## config.mk

```make
export PLATFORM = asap7
export DESIGN_NAME = mem_port_arbiter
export DESIGN_NICKNAME = d
export VERILOG_FILES = /design/src/rtl/mem_arb_pkg.sv /design/src/rtl/mem_arb_pick.sv /design/src/rtl/mem_port_arbiter.sv
export SDC_FILE = /design/constraint.sdc
export NUM_CORES = 1
export LEC_CHECK = 0
export BUFFER_PORTS_ARGS = -buffer_cell BUFx2_ASAP7_75t_R
export CORE_MARGIN = 1
export CORE_UTILIZATION = 51
export CORNER = TC
export DETAILED_ROUTE_END_ITERATION = 16
export PLACE_DENSITY = 0.93
export SYNTH_ARGS = -nofsm -noshare
export SYNTH_HDL_FRONTEND = slang
export SYNTH_SLANG_ARGS = --single-unit
```

## constraint.sdc

```tcl
# times in ps, capacitances in fF
create_clock -name clock -period 330 [get_ports clock]
set_input_delay 66 -clock clock [delete_from_list [all_inputs] [get_ports clock]]
set_output_delay 66 -clock clock [all_outputs]
set_load 5 [all_outputs]
```

## src/rtl/mem_arb_pkg.sv

```systemverilog
// Shared types and encodings for the instruction/data memory port arbiter.
// Imported by the arbiter top, its grant picker and the testbench.
package mem_arb_pkg;

    typedef enum logic [1:0] {
        IDLE,
        BUSY_I,
        BUSY_D,
        BAD_D
    } state_t;

    localparam logic [1:0] SZ_BYTE = 2'd0;
    localparam logic [1:0] SZ_HALF = 2'd1;
    localparam logic [1:0] SZ_WORD = 2'd2;
    localparam logic [1:0] SZ_BAD  = 2'd3;

    localparam logic OWN_I = 1'b0;
    localparam logic OWN_D = 1'b1;

    // Bits needed to hold a streak count of 0..m inclusive.
    function automatic int streak_w(input int m);
        return $clog2(m + 1);
    endfunction

endpackage

```

## src/rtl/mem_arb_pick.sv

```systemverilog
// Grant selection between fetch and data requesters.
// Data wins unless it has already taken MAX_D_STREAK grants while fetch waited.
module mem_arb_pick
    import mem_arb_pkg::*;
#(
    parameter int MAX_D_STREAK = 4
) (
    input  logic                                    clock,
    input  logic                                    reset,
    input  logic                                    i_req,
    input  logic                                    d_req,
    input  logic                                    idle,
    output logic                                    i_gnt,
    output logic                                    d_gnt,
    output logic [streak_w(MAX_D_STREAK)-1:0]       streak
);

    localparam int SW = streak_w(MAX_D_STREAK);

    logic at_lim;

    assign at_lim = (streak == SW'(MAX_D_STREAK));
    assign d_gnt  = idle && d_req && !(i_req && at_lim);
    assign i_gnt  = idle && i_req && !d_gnt;

    // Count data grants that made fetch wait; any fetch grant or uncontested data grant clears it.
    always_ff @(posedge clock or negedge reset) begin
        if (!reset) begin
            streak <= '0;
        end else if (d_gnt) begin
            if (!i_req) begin
                streak <= '0;
            end else if (!at_lim) begin
                streak <= streak + SW'(1);
            end
        end else if (i_gnt) begin
            streak <= '0;
        end
    end

endmodule

```

## src/rtl/mem_port_arbiter.sv

```systemverilog
// Single-outstanding arbiter sharing one variable-latency memory port between
// instruction fetch and load/store, with registered port fields and responses.
module mem_port_arbiter
    import mem_arb_pkg::*;
#(
    parameter int ADDR_W       = 32,
    parameter int DATA_W       = 32,
    parameter int MAX_D_STREAK = 4
) (
    input  logic              clock,
    input  logic              reset,
    input  logic              i_req,
    input  logic [ADDR_W-1:0] i_addr,
    output logic              i_gnt,
    output logic              i_rvalid,
    output logic [DATA_W-1:0] i_rdata,
    input  logic              d_req,
    input  logic              d_we,
    input  logic [1:0]        d_size,
    input  logic [ADDR_W-1:0] d_addr,
    input  logic [DATA_W-1:0] d_wdata,
    output logic              d_gnt,
    output logic              d_rvalid,
    output logic [DATA_W-1:0] d_rdata,
    output logic              mem_req,
    output logic              mem_we,
    output logic [1:0]        mem_size,
    output logic [ADDR_W-1:0] mem_addr,
    output logic [DATA_W-1:0] mem_wdata,
    input  logic              mem_ack,
    input  logic [DATA_W-1:0] mem_rdata,
    output logic              err
);

    localparam int SW = streak_w(MAX_D_STREAK);

    state_t        state;
    logic          idle;
    logic          own;
    logic [SW-1:0] streak;

    assign idle = (state == IDLE);
    assign own  = (state == BUSY_D) ? OWN_D : OWN_I;

    mem_arb_pick #(
        .MAX_D_STREAK (MAX_D_STREAK)
    ) u_pick (
        .clock  (clock),
        .reset  (reset),
        .i_req  (i_req),
        .d_req  (d_req),
        .idle   (idle),
        .i_gnt  (i_gnt),
        .d_gnt  (d_gnt),
        .streak (streak)
    );

    // The picker must never let the streak run past its limit.
    a_streak_bound: assert property (
        @(posedge clock) disable iff (!reset) streak <= SW'(MAX_D_STREAK)
    );

    // Transaction FSM: latch on grant, hold the port until ack, pulse the owner's response.
    always_ff @(posedge clock or negedge reset) begin
        if (!reset) begin
            state     <= IDLE;
            mem_req   <= 1'b0;
            mem_we    <= 1'b0;
            mem_size  <= SZ_BYTE;
            mem_addr  <= '0;
            mem_wdata <= '0;
            i_rvalid  <= 1'b0;
            i_rdata   <= '0;
            d_rvalid  <= 1'b0;
            d_rdata   <= '0;
            err       <= 1'b0;
        end else begin
            i_rvalid <= 1'b0;
            d_rvalid <= 1'b0;
            unique case (state)
                IDLE: begin
                    if (mem_ack) begin
                        err <= 1'b1;
                    end
                    if (d_gnt) begin
                        if (d_size == SZ_BAD) begin
                            state <= BAD_D;
                            err   <= 1'b1;
                        end else begin
                            state     <= BUSY_D;
                            mem_req   <= 1'b1;
                            mem_we    <= d_we;
                            mem_size  <= d_size;
                            mem_addr  <= d_addr;
                            mem_wdata <= d_wdata;
                        end
                    end else if (i_gnt) begin
                        state     <= BUSY_I;
                        mem_req   <= 1'b1;
                        mem_we    <= 1'b0;
                        mem_size  <= SZ_WORD;
                        mem_addr  <= i_addr;
                        mem_wdata <= '0;
                    end
                end
                BUSY_I, BUSY_D: begin
                    if (mem_ack) begin
                        state   <= IDLE;
                        mem_req <= 1'b0;
                        if (own == OWN_D) begin
                            d_rvalid <= 1'b1;
                            d_rdata  <= mem_we ? '0 : mem_rdata;
                        end else begin
                            i_rvalid <= 1'b1;
                            i_rdata  <= mem_rdata;
                        end
                    end
                end
                BAD_D: begin
                    state    <= IDLE;
                    d_rvalid <= 1'b1;
                    d_rdata  <= '0;
                    if (mem_ack) begin
                        err <= 1'b1;
                    end
                end
                default: begin
                    state <= IDLE;
                end
            endcase
        end
    end

endmodule

```

-- Word-level counts from Yosys, hierarchy flattened
Cells that the tools add are included.
Widths: inputs -> output; s select.
- memories: 0
- logic and storage cells: 85
- latch bits: 0
- flip-flop bits (word level): 140
- output and inout bits: 137
- input bits: 136
- memory bits (read-only): 0
- memory bits (writable): 0
- equality and inequality tests: 11
- div/mod/pow operators: 0
- reductions and logical operators: 19
- order comparisons: 0
- add/subtract/negate cells: 1
- shift-type cells: 0
- bitwise operators: 1
- multipliers: 0
- muxes and demuxes: 41
- operators by type and width (operator ; number):
    $mux 32 ; 9
    $pmux 32 s2 ; 1
    $mux 1 ; 17
    $mux 2 ; 6
    $mux 3 ; 4
    $ne 3x3->1 const B ; 3
    $reduce_and 3->1 ; 3
    $reduce_bool 2->1 ; 4
    $eq 2x2->1 const B ; 3
    $ne 2x2->1 const B ; 3
    $pmux 1 s2 ; 3
    $pmux 2 s3 ; 1
    $logic_and 1x1->1 ; 5
    $reduce_and 2->1 ; 2
    $reduce_and 4->1 ; 1
    $add 3x1->3 const B ; 1
    $eq 3x3->1 const B ; 1
    $eq 2x1->1 const B ; 1
    $logic_not 1->1 ; 2
    $logic_not 2->1 ; 1
    $reduce_or 2->1 ; 1
    $not 1->1 ; 1

-- Logic depth before layout (Yosys ltp)
Gate-level depths: netlist of the first run.
- word-level depth: 9
- mapped depth: 8
- mapped depth without buffers: 5

-- By module
Synthesis of the first run repeated with hierarchy kept, for this count alone.
- cell total of the unflattened synthesis: 624
- area, all modules: 92.393 µm²
- by module, submodules not included (module ; area each (µm²) ; seq. area each (µm²) ; times used ; cells each):
    mem_port_arbiter ; 89.346 ; 51.934 ; 1 ; 600
    mem_arb_pick ; 3.047 ; 1.137 ; 1 ; 24

-- Worst setup path after synthesis of the first run
OpenSTA, ideal clock, no wires.
- kind: reg-to-output
- start: reg u_pick.streak[0]
- end: out i_gnt
- buffers on the path: 2
- stages on the path, launching flop included: 6
- data arrival time: 227.4 ps
- data required time: 264.0 ps
- path slack: 36.6 ps
- cells stage by stage: DFFASRHQNx1 > AND2x2 > AO31x2 > BUFx6f > BUFx3 > AND4x1
- word-level cells in the longest chain between the ends: 6
- RTL lines (element ; RTL line ; source):
    from (decl) ; mem_arb_pick.sv:15 ; output logic [streak_w(MAX_D_STREAK)-1:0] streak
    from (signal assigned) ; mem_arb_pick.sv:34 ; streak <= streak + SW'(1);
    $eq 3x3->1 ; mem_arb_pick.sv:22 ; assign at_lim = (streak == SW'(MAX_D_STREAK));
    $logic_and 1x1->1 ; mem_arb_pick.sv:23 ; assign d_gnt = idle && d_req && !(i_req && at_lim);
    $logic_not 1->1 ; mem_arb_pick.sv:23 ;
    $logic_and 1x1->1 ; mem_arb_pick.sv:23 ;
    $logic_not 1->1 ; mem_arb_pick.sv:24 ; assign i_gnt = idle && i_req && !d_gnt;
    $logic_and 1x1->1 ; mem_arb_pick.sv:24 ;
    to (decl) ; mem_port_arbiter.sv:14 ; output logic i_gnt,
No other way between the ends.

-- Worst setup path in the final report of the first run
- start: reg state[0]
- end: out i_gnt
- word-level cells in the longest chain between the ends: 5
- elaborated cells between the ends (all ways): 6
- classes of those cells: reduce/logical: 6
- RTL lines (element ; RTL line ; source):
    from (decl) ; mem_port_arbiter.sv:37 ; state_t state;
    from (signal assigned) ; mem_port_arbiter.sv:66 ; state <= IDLE;
    from (signal assigned) ; mem_port_arbiter.sv:87 ; state <= BAD_D;
    from (signal assigned) ; mem_port_arbiter.sv:90 ; state <= BUSY_D;
    $logic_not 2->1 * ; mem_port_arbiter.sv:42 ; assign idle = (state == IDLE);
    $logic_and 1x1->1 (2 in series) ; mem_arb_pick.sv:23 ;
    $logic_not 1->1 ; mem_arb_pick.sv:24 ;
    $logic_and 1x1->1 * ; mem_arb_pick.sv:24 ;
Every way passes the cells marked *; elsewhere a longest branch is shown, timed or not.

==> results of run 1 <==
[cells by family after synthesis]
group                  Yosys count  synth area share [%]
XOR/XNOR                         3                 0.492
AND/OR/NAND/NOR                110                  10.1
buffers and inverters          184                  10.8
other                            1                0.0448
AO/OA/AOI/OAI                  176                  24.2
flip-flops                     140                  54.3
[worst paths after layout]
kind / slack, ps / end / start
max in group asynchronous: 208 / i_rdata[29]$_DFFE_PN0P_ / reset
min reg2reg: 54 / err$_DFFE_PN0P_ / err$_DFFE_PN0P_
min in group clock: 4 / d_rdata[11]$_DFFE_PN0P_ / mem_rdata[11]
min: 0.4 / d_rdata[13]$_DFFE_PN0P_ / reset
max reg2reg: 39 / mem_addr[0]$_DFFE_PN0P_ / state[0]$_DFFE_PN0P_
max: -0.2 / i_gnt / state[0]$_DFFE_PN0P_
[per-layer routing]
metal	share of wire (%)	vias up	global-route usage (%)
M7	0	-	0
M6	0	0	0
M5	5.6	0	4.05
M4	17	156	5.98
M3	47	669	21.4
M2	30	3928	23.7
M1	-	2739	-
[layout make-up]
type                       count  area (µm²)
fill                         802        52.8
clock inverter                11        1.25
multi-input combinational    289        34.0
tie                          140        6.12
sequential                   140        53.1
tap                          100        2.92
inverter                     143        6.28
timing repair buffer         342        25.5
clock buffer                  21        3.89
[registers in the layout (all words and copies together), names as in the netlist]
name and cells:
d_rdata 32, i_rdata 32, mem_addr 32, mem_wdata 32, u_pick.streak 3, mem_size 2
state 2, d_rvalid 1, err 1, i_rvalid 1, mem_req 1, mem_we 1
[metrics by stage]
step / instances / power [W] / util (%) / instance area, µm²
finish: 1186 / 0.00288 / 71.6 / 133
global placement: 1100 / 0.00237 / 66.7 / 124
CTS: 1141 / 0.00287 / 69.8 / 130
floorplan: 753 / 0.00207 / - / 104
detailed placement: 1100 / 0.00240 / 66.7 / 124
global route: 1186 / 0.00297 / 71.6 / 133
[repair_timing]
item | 4_1_cts | 5_1_grt
hold buffers | 6 | 45
setup buffers | 3 | 0
gates resized for setup | 1 | 1
hold endpoints to repair | 6 | 50
endpoints found under the setup margin | 2 | 1
[where the power goes]
group / internal (W) / switching (W)
Combinational: 0.000624 / 0.000896
Sequential: 0.000791 / 0.0000972
Clock: 0.000258 / 0.000211
[cell usage in the layout, fill, tap and decap left out]
cell                      instances
CKINVDCx6p67_ASAP7_75t_R          1
INVx2_ASAP7_75t_R                 2
BUFx4_ASAP7_75t_R                 2
AND4x1_ASAP7_75t_R                2
NOR2x2_ASAP7_75t_R                1
INVx1_ASAP7_75t_R               141
OA211x2_ASAP7_75t_R               1
BUFx2_ASAP7_75t_R               323
AO32x1_ASAP7_75t_R                3
AND3x1_ASAP7_75t_R                1
BUFx8_ASAP7_75t_R                 1
OAI21x1_ASAP7_75t_R               2
DFFASRHQNx1_ASAP7_75t_R         140
BUFx10_ASAP7_75t_R               18
OR3x1_ASAP7_75t_R                 1
AO22x2_ASAP7_75t_R               33
INVx3_ASAP7_75t_R                 2
INVx5_ASAP7_75t_R                 2
AO21x1_ASAP7_75t_R               64
AND2x2_ASAP7_75t_R               66
INVx4_ASAP7_75t_R                 5
AO31x2_ASAP7_75t_R                2
XNOR2x2_ASAP7_75t_R               1
BUFx6f_ASAP7_75t_R                3
XOR2x2_ASAP7_75t_R                2
NAND2x2_ASAP7_75t_R               1
NOR2x1_ASAP7_75t_R               34
AO22x1_ASAP7_75t_R               32
NAND3x1_ASAP7_75t_R               2
OA31x2_ASAP7_75t_R               32
TIEHIx1_ASAP7_75t_R             140
OA21x2_ASAP7_75t_R                3
INVx6_ASAP7_75t_R                 1
BUFx3_ASAP7_75t_R                16
AOI22x1_ASAP7_75t_R               2
NAND2x1_ASAP7_75t_R               2
OAI22x1_ASAP7_75t_R               1
AOI21x1_ASAP7_75t_R               1
==> impl_results.md, run 1 <==
- Clock root buffer: BUFx4_ASAP7_75t_R
- Highest attainable clock frequency: 3030 MHz
- Number of nets still failing antenna checks after routing: 0
- Flip-flop and latch count after synthesis: 140
- Kind of critical path: flop to output port
- Main synth FF type: DFFASRHQNx1_ASAP7_75t_R
- Cell with the most instances after synthesis: INVx1_ASAP7_75t_R
- I/O pin count: 273
- Most common library cells after synthesis: 142 x INVx1_ASAP7_75t_R, 140 x DFFASRHQNx1_ASAP7_75t_R, 66 x AND2x2_ASAP7_75t_R, 64 x AO21x1_ASAP7_75t_R, 34 x NOR2x1_ASAP7_75t_R
- Port buffer count: 272
- Cell count along the critical path: 4
- Worst stage delay on the critical path: 67 ps
- Die Wd: 15.8 µm
- Remaining global-route overflow: 0
- Class of the tightest hold or removal check: input pin to asynchronous set/reset pin
- Fin nets: 1209
- Proportion of register bits with asynchronous set or reset after synthesis: 100%
- Total number of vias: 7492
- DRT iter0 DRCs: 216
- CORE AREA: 186 µm²
- Worst-margin pin slew: 165 ps
- Violated checks: setup timing
- Post-layout worst setup margin: -0.244 ps
- Detailed placer's ending HPWL: 1730 µm
- Synth Warn #: 1
- Max Transition Viols Final: 0
- Via count of the first global-routing pass: 6974
- Setup repair after global routing missed its margin: yes
- Fraction of layout cells with a size suffix above 1: 47.7%
- Clock buffers created by TritonCTS: 17
- Residual DRC count: 0
- Max-cap check violation count: 0
- Max-slew headroom at the worst pin: 48.4%
- Row count: 50
- Area share of the largest cell type after synthesis: 54.3%
- Series of cell instances along the critical path: NAND3x1, AO31x2, AND4x1, BUFx3
- Final Skew: 4.83 ps
- Routed length per instance: 1.96 µm
- Min Clock Period, post-route: 330 ps
- DP Worst Slack: 38.6 ps
- CTS tree: done
- Setup crit end kind: output port
- Pre-antenna DRT Iters: 4
- Post-Syn Area: 97.7 µm²
- Largest voltage drop on the vdd net: 6460 µV
- Final Hold Viols: 0
- Detail Route M3 WL: 1100 µm
- Critical path data arrival time: 264 ps
- Length of routed M4 wiring: 398 µm
- Final Wtd Congestion: 0.586
- Clk sinks: 140
- Initial Util: 52.6%
- Number of instances in the synthesized netlist: 614
- Dominant cell type by area after synthesis: DFFASRHQNx1_ASAP7_75t_R
- PwrDens: 21600 nW/µm²
- Number of distinct library cells after synthesis: 32
- Worst Setup Start Kind: flop
- Mean area per synthesized cell: 0.159 µm²
- Antenna Cells: 0
- Data required time at the worst endpoint: 264 ps
- Largest net degree at the start of global routing: 62
- CTS max path bufs: 2
- Number of H-tree levels: 4
- CTS clock-pin slew for the worst setup and hold paths: 17 ps
- Wirelength, routed: 2320 µm
- Leakage dissipation: 87.3 nW
- Area grow syn2layout: 36.2%
- Run status: finished with violations
- Most area-consuming cells after synthesis: DFFASRHQNx1_ASAP7_75t_R 54%, OA31x2_ASAP7_75t_R 7.2%, INVx1_ASAP7_75t_R 6.4%, AND2x2_ASAP7_75t_R 5.9%, AO21x1_ASAP7_75t_R 5.7%
- Slowest cell on the critical path: DFFASRHQNx1_ASAP7_75t_R
- Routed M2 length: 691 µm
- Number of buffer and inverter instances along the worst setup path: 1
- CP max FO: 3
- Wire length of the first global-routing pass: 3530 µm
- Sequential area share after synthesis: 54.3%
- DIE AREA: 251 µm²
- Depth of the worst register-to-register path: 6
- Die outline height: 15.8 µm
- Final-layout setup total negative slack: -0.244 ps
- Hold slack final: 0.356 ps
- Share of the cycle needed by the critical path after routing: 100%
- Routed via count divided by cell count: 6.32
- Worst-Skew Late Latency: 82 ps
- Global-route usage over all layers: 11.1%
- # setup viols final: 1
- Delay-heaviest family, CP: flip-flops
No activity file was read; power rests on OpenSTA's default activity.
==> run 2: changes to the inputs <==
- CORE_UTILIZATION: 51 -> 47
- PLACE_DENSITY: 0.93 -> 0.85
- clock period: 330 -> 270 ps (I/O delays scaled with it)
==> run 2 against run 1 <==
The run still ends with setup timing unresolved. First-iteration DRC count is 43% lower. Design area is 4.3% higher. Combinational power is 28% higher. Register-to-register slack worse by 33 ps. Largest power group unchanged. Clock power is 31% higher. Highest routed layer unchanged.
==> impl_results.md, run 2 (synthesis results as in run 1) <==
- Share of the cycle needed by the critical path after routing: 120%
- Sequential share of power: 29.9%
- Max-slew headroom at the worst pin: 69.4%
- Die outline height: 16.4 µm
- Pre-antenna DRT Iters: 4
- Remaining global-route overflow: 0
- Fraction of layout cells with a size suffix above 1: 50.1%
- CTS max path bufs: 2
- Min Clock Period, post-route: 324 ps
- Final Skew: 8.39 ps
- Final Hold Viols: 0
- # setup viols final: 2
- Length of routed M4 wiring: 370 µm
- Kind of critical path: flop to output port
- Worst-Skew Late Latency: 86 ps
- Sw frac: 41.1%
- Detail Route M3 WL: 1170 µm
- Routed M2 length: 753 µm
- Largest net degree at the start of global routing: 39
- Initial Util: 47.5%
- Area grow syn2layout: 42.1%
- Max Transition Viols Final: 0
- Post-Route Utilization: 67.5%
- DRT iter0 DRCs: 124
- Post-layout worst setup margin: -54.0 ps
- Setup crit end kind: output port
- Violated checks: setup timing
- Worst Setup Start Kind: flop
- Largest voltage drop on the vdd net: 7220 µV
- Routed via count divided by cell count: 6.21
- Row count: 53
- Count of placed standard cells in the final layout, fillers left out: 1241
- Clk sinks: 140
- Final Wtd Congestion: 0.563
- Data required time at the worst endpoint: 216 ps
- Depth of the worst register-to-register path: 7
- Highest-count cells in the layout ignoring fill and taps: 354 x BUFx2_ASAP7_75t_R, 141 x INVx1_ASAP7_75t_R, 140 x DFFASRHQNx1_ASAP7_75t_R, 140 x TIEHIx1_ASAP7_75t_R, 66 x AND2x2_ASAP7_75t_R
- Via count of the first global-routing pass: 7460
- Series of cell instances along the critical path: NAND3x1, AO31x2, AND4x2, BUFx6f
- I/O pin count: 273
- Number of H-tree levels: 4
- Clock root buffer: BUFx4_ASAP7_75t_R
- Critical path data arrival time: 270 ps
- Leading cell type in the layout, fill and taps excluded: BUFx2_ASAP7_75t_R
- Highest attainable clock frequency: 3090 MHz
- CORE AREA: 206 µm²
- Die Wd: 16.4 µm
- Port buffer count: 272
- Setup repair after global routing missed its margin: yes
- Max-cap check violation count: 0
- Register-to-register path setup slack: 6 ps
- Final-layout setup total negative slack: -97.6 ps
- Cell Int Power: 0.00214 W
- Leakage dissipation: 95.1 nW
- Wirelength, routed: 2420 µm
- Worst-margin pin slew: 97.8 ps
- Summed area of non-filler cells in the final layout: 139 µm²
- CTS tree: done
- Clock buffers created by TritonCTS: 17
- DIE AREA: 270 µm²
- Switching power: 0.00149 W
- Residual DRC count: 0
- Routed length per instance: 1.95 µm
- Cell count after placement: 1113
- Total Power: 0.00364 W
- Antenna Cells: 0
- PwrDens: 26200 nW/µm²
- Global-route usage over all layers: 10.5%
- Wire length of the first global-routing pass: 3640 µm
- Run status: finished with violations
- CP max FO: 3
- Fin nets: 1258
- Worst stage delay on the critical path: 66 ps
- Class of the tightest hold or removal check: input pin to asynchronous set/reset pin
- CTS clock-pin slew for the worst setup and hold paths: 17 ps
- Gate power share: 53.3%
- Slowest cell on the critical path: DFFASRHQNx1_ASAP7_75t_R
- Total placed instance area: 125 µm²
- Clock share of power: 16.8%
- Detailed placer's ending HPWL: 1690 µm
- Number of nets still failing antenna checks after routing: 0
- Total number of vias: 7710
## run 2: cell count changes in the layout (fill, tap and decap cells not counted), sizes merged
| cell | change |
|---|---|
| BUF | +48 |
| NOR2 | +3 |
| INV | -2 |
## run 2: final timing paths
path                                 startpoint                        to
max                        state[0]$_DFFE_PN0P_                     i_gnt
min                                       reset   d_rdata[13]$_DFFE_PN0P_
max reg2reg                state[0]$_DFFE_PN0P_   i_rdata[10]$_DFFE_PN0P_
min reg2reg                     err$_DFFE_PN0P_           err$_DFFE_PN0P_
max in group asynchronous                 reset    i_rdata[2]$_DFFE_PN0P_
min in group clock                   d_wdata[6]  mem_wdata[6]$_DFFE_PN0P_
## run 2: critical path, delay by kind of cell (launching register included)
kind	cells	cell delay, ps
buf+inv	1	20
compound gates	1	34
flops	1	66
simple gates	2	62
## run 2: per-layer routing
layer	vias up	part of all wire [%]	track usage [%]
M7	-	0	0
M6	0	0	0
M5	0	4.8	3.16
M4	146	15	5.30
M3	661	49	21.4
M2	4063	31	22.0
M1	2840	-	-
## run 2: power by group through the flow
stage | Clock [W] | Combinational [W] | Sequential (W)
floorplan | 0 | 0.00146 | 0.00108
global placement | 0 | 0.00183 | 0.00110
detailed placement | 0 | 0.00184 | 0.00110
CTS | 0.000618 | 0.00189 | 0.00109
global route | 0.000637 | 0.00201 | 0.00110
finish | 0.000613 | 0.00194 | 0.00109
## run 2: layout make-up
| type | instances | area [µm²] |
|---|---|---|
| clock inverter | 9 | 1.09 |
| timing repair buffer | 388 | 30.2 |
| tie | 140 | 6.12 |
| inverter | 143 | 6.34 |
| sequential | 140 | 53.1 |
| fill | 979 | 66.7 |
| tap | 106 | 3.09 |
| multi-input combinational | 292 | 34.5 |
| clock buffer | 23 | 4.43 |
## run 2: repair_timing
item,in CTS,in global routing
hold endpoints to repair,133,15
cloned,0,5
endpoints found under the setup margin,2,84
pin swaps,1,2
hold buffers,69,15
gates resized for setup,10,16
setup buffers,4,5
## run 2: through the flow
step | hold slack (ps) | setup WS [ps]
2_1_floorplan | 32.8 | -3.13
3_3_place_gp | 55.4 | 9.72
3_5_place_dp | 56.3 | 6.63
4_1_cts | 2.86 | -53.5
5_1_grt | -0.229 | -65.0
6_report | 2.50 | -54.0
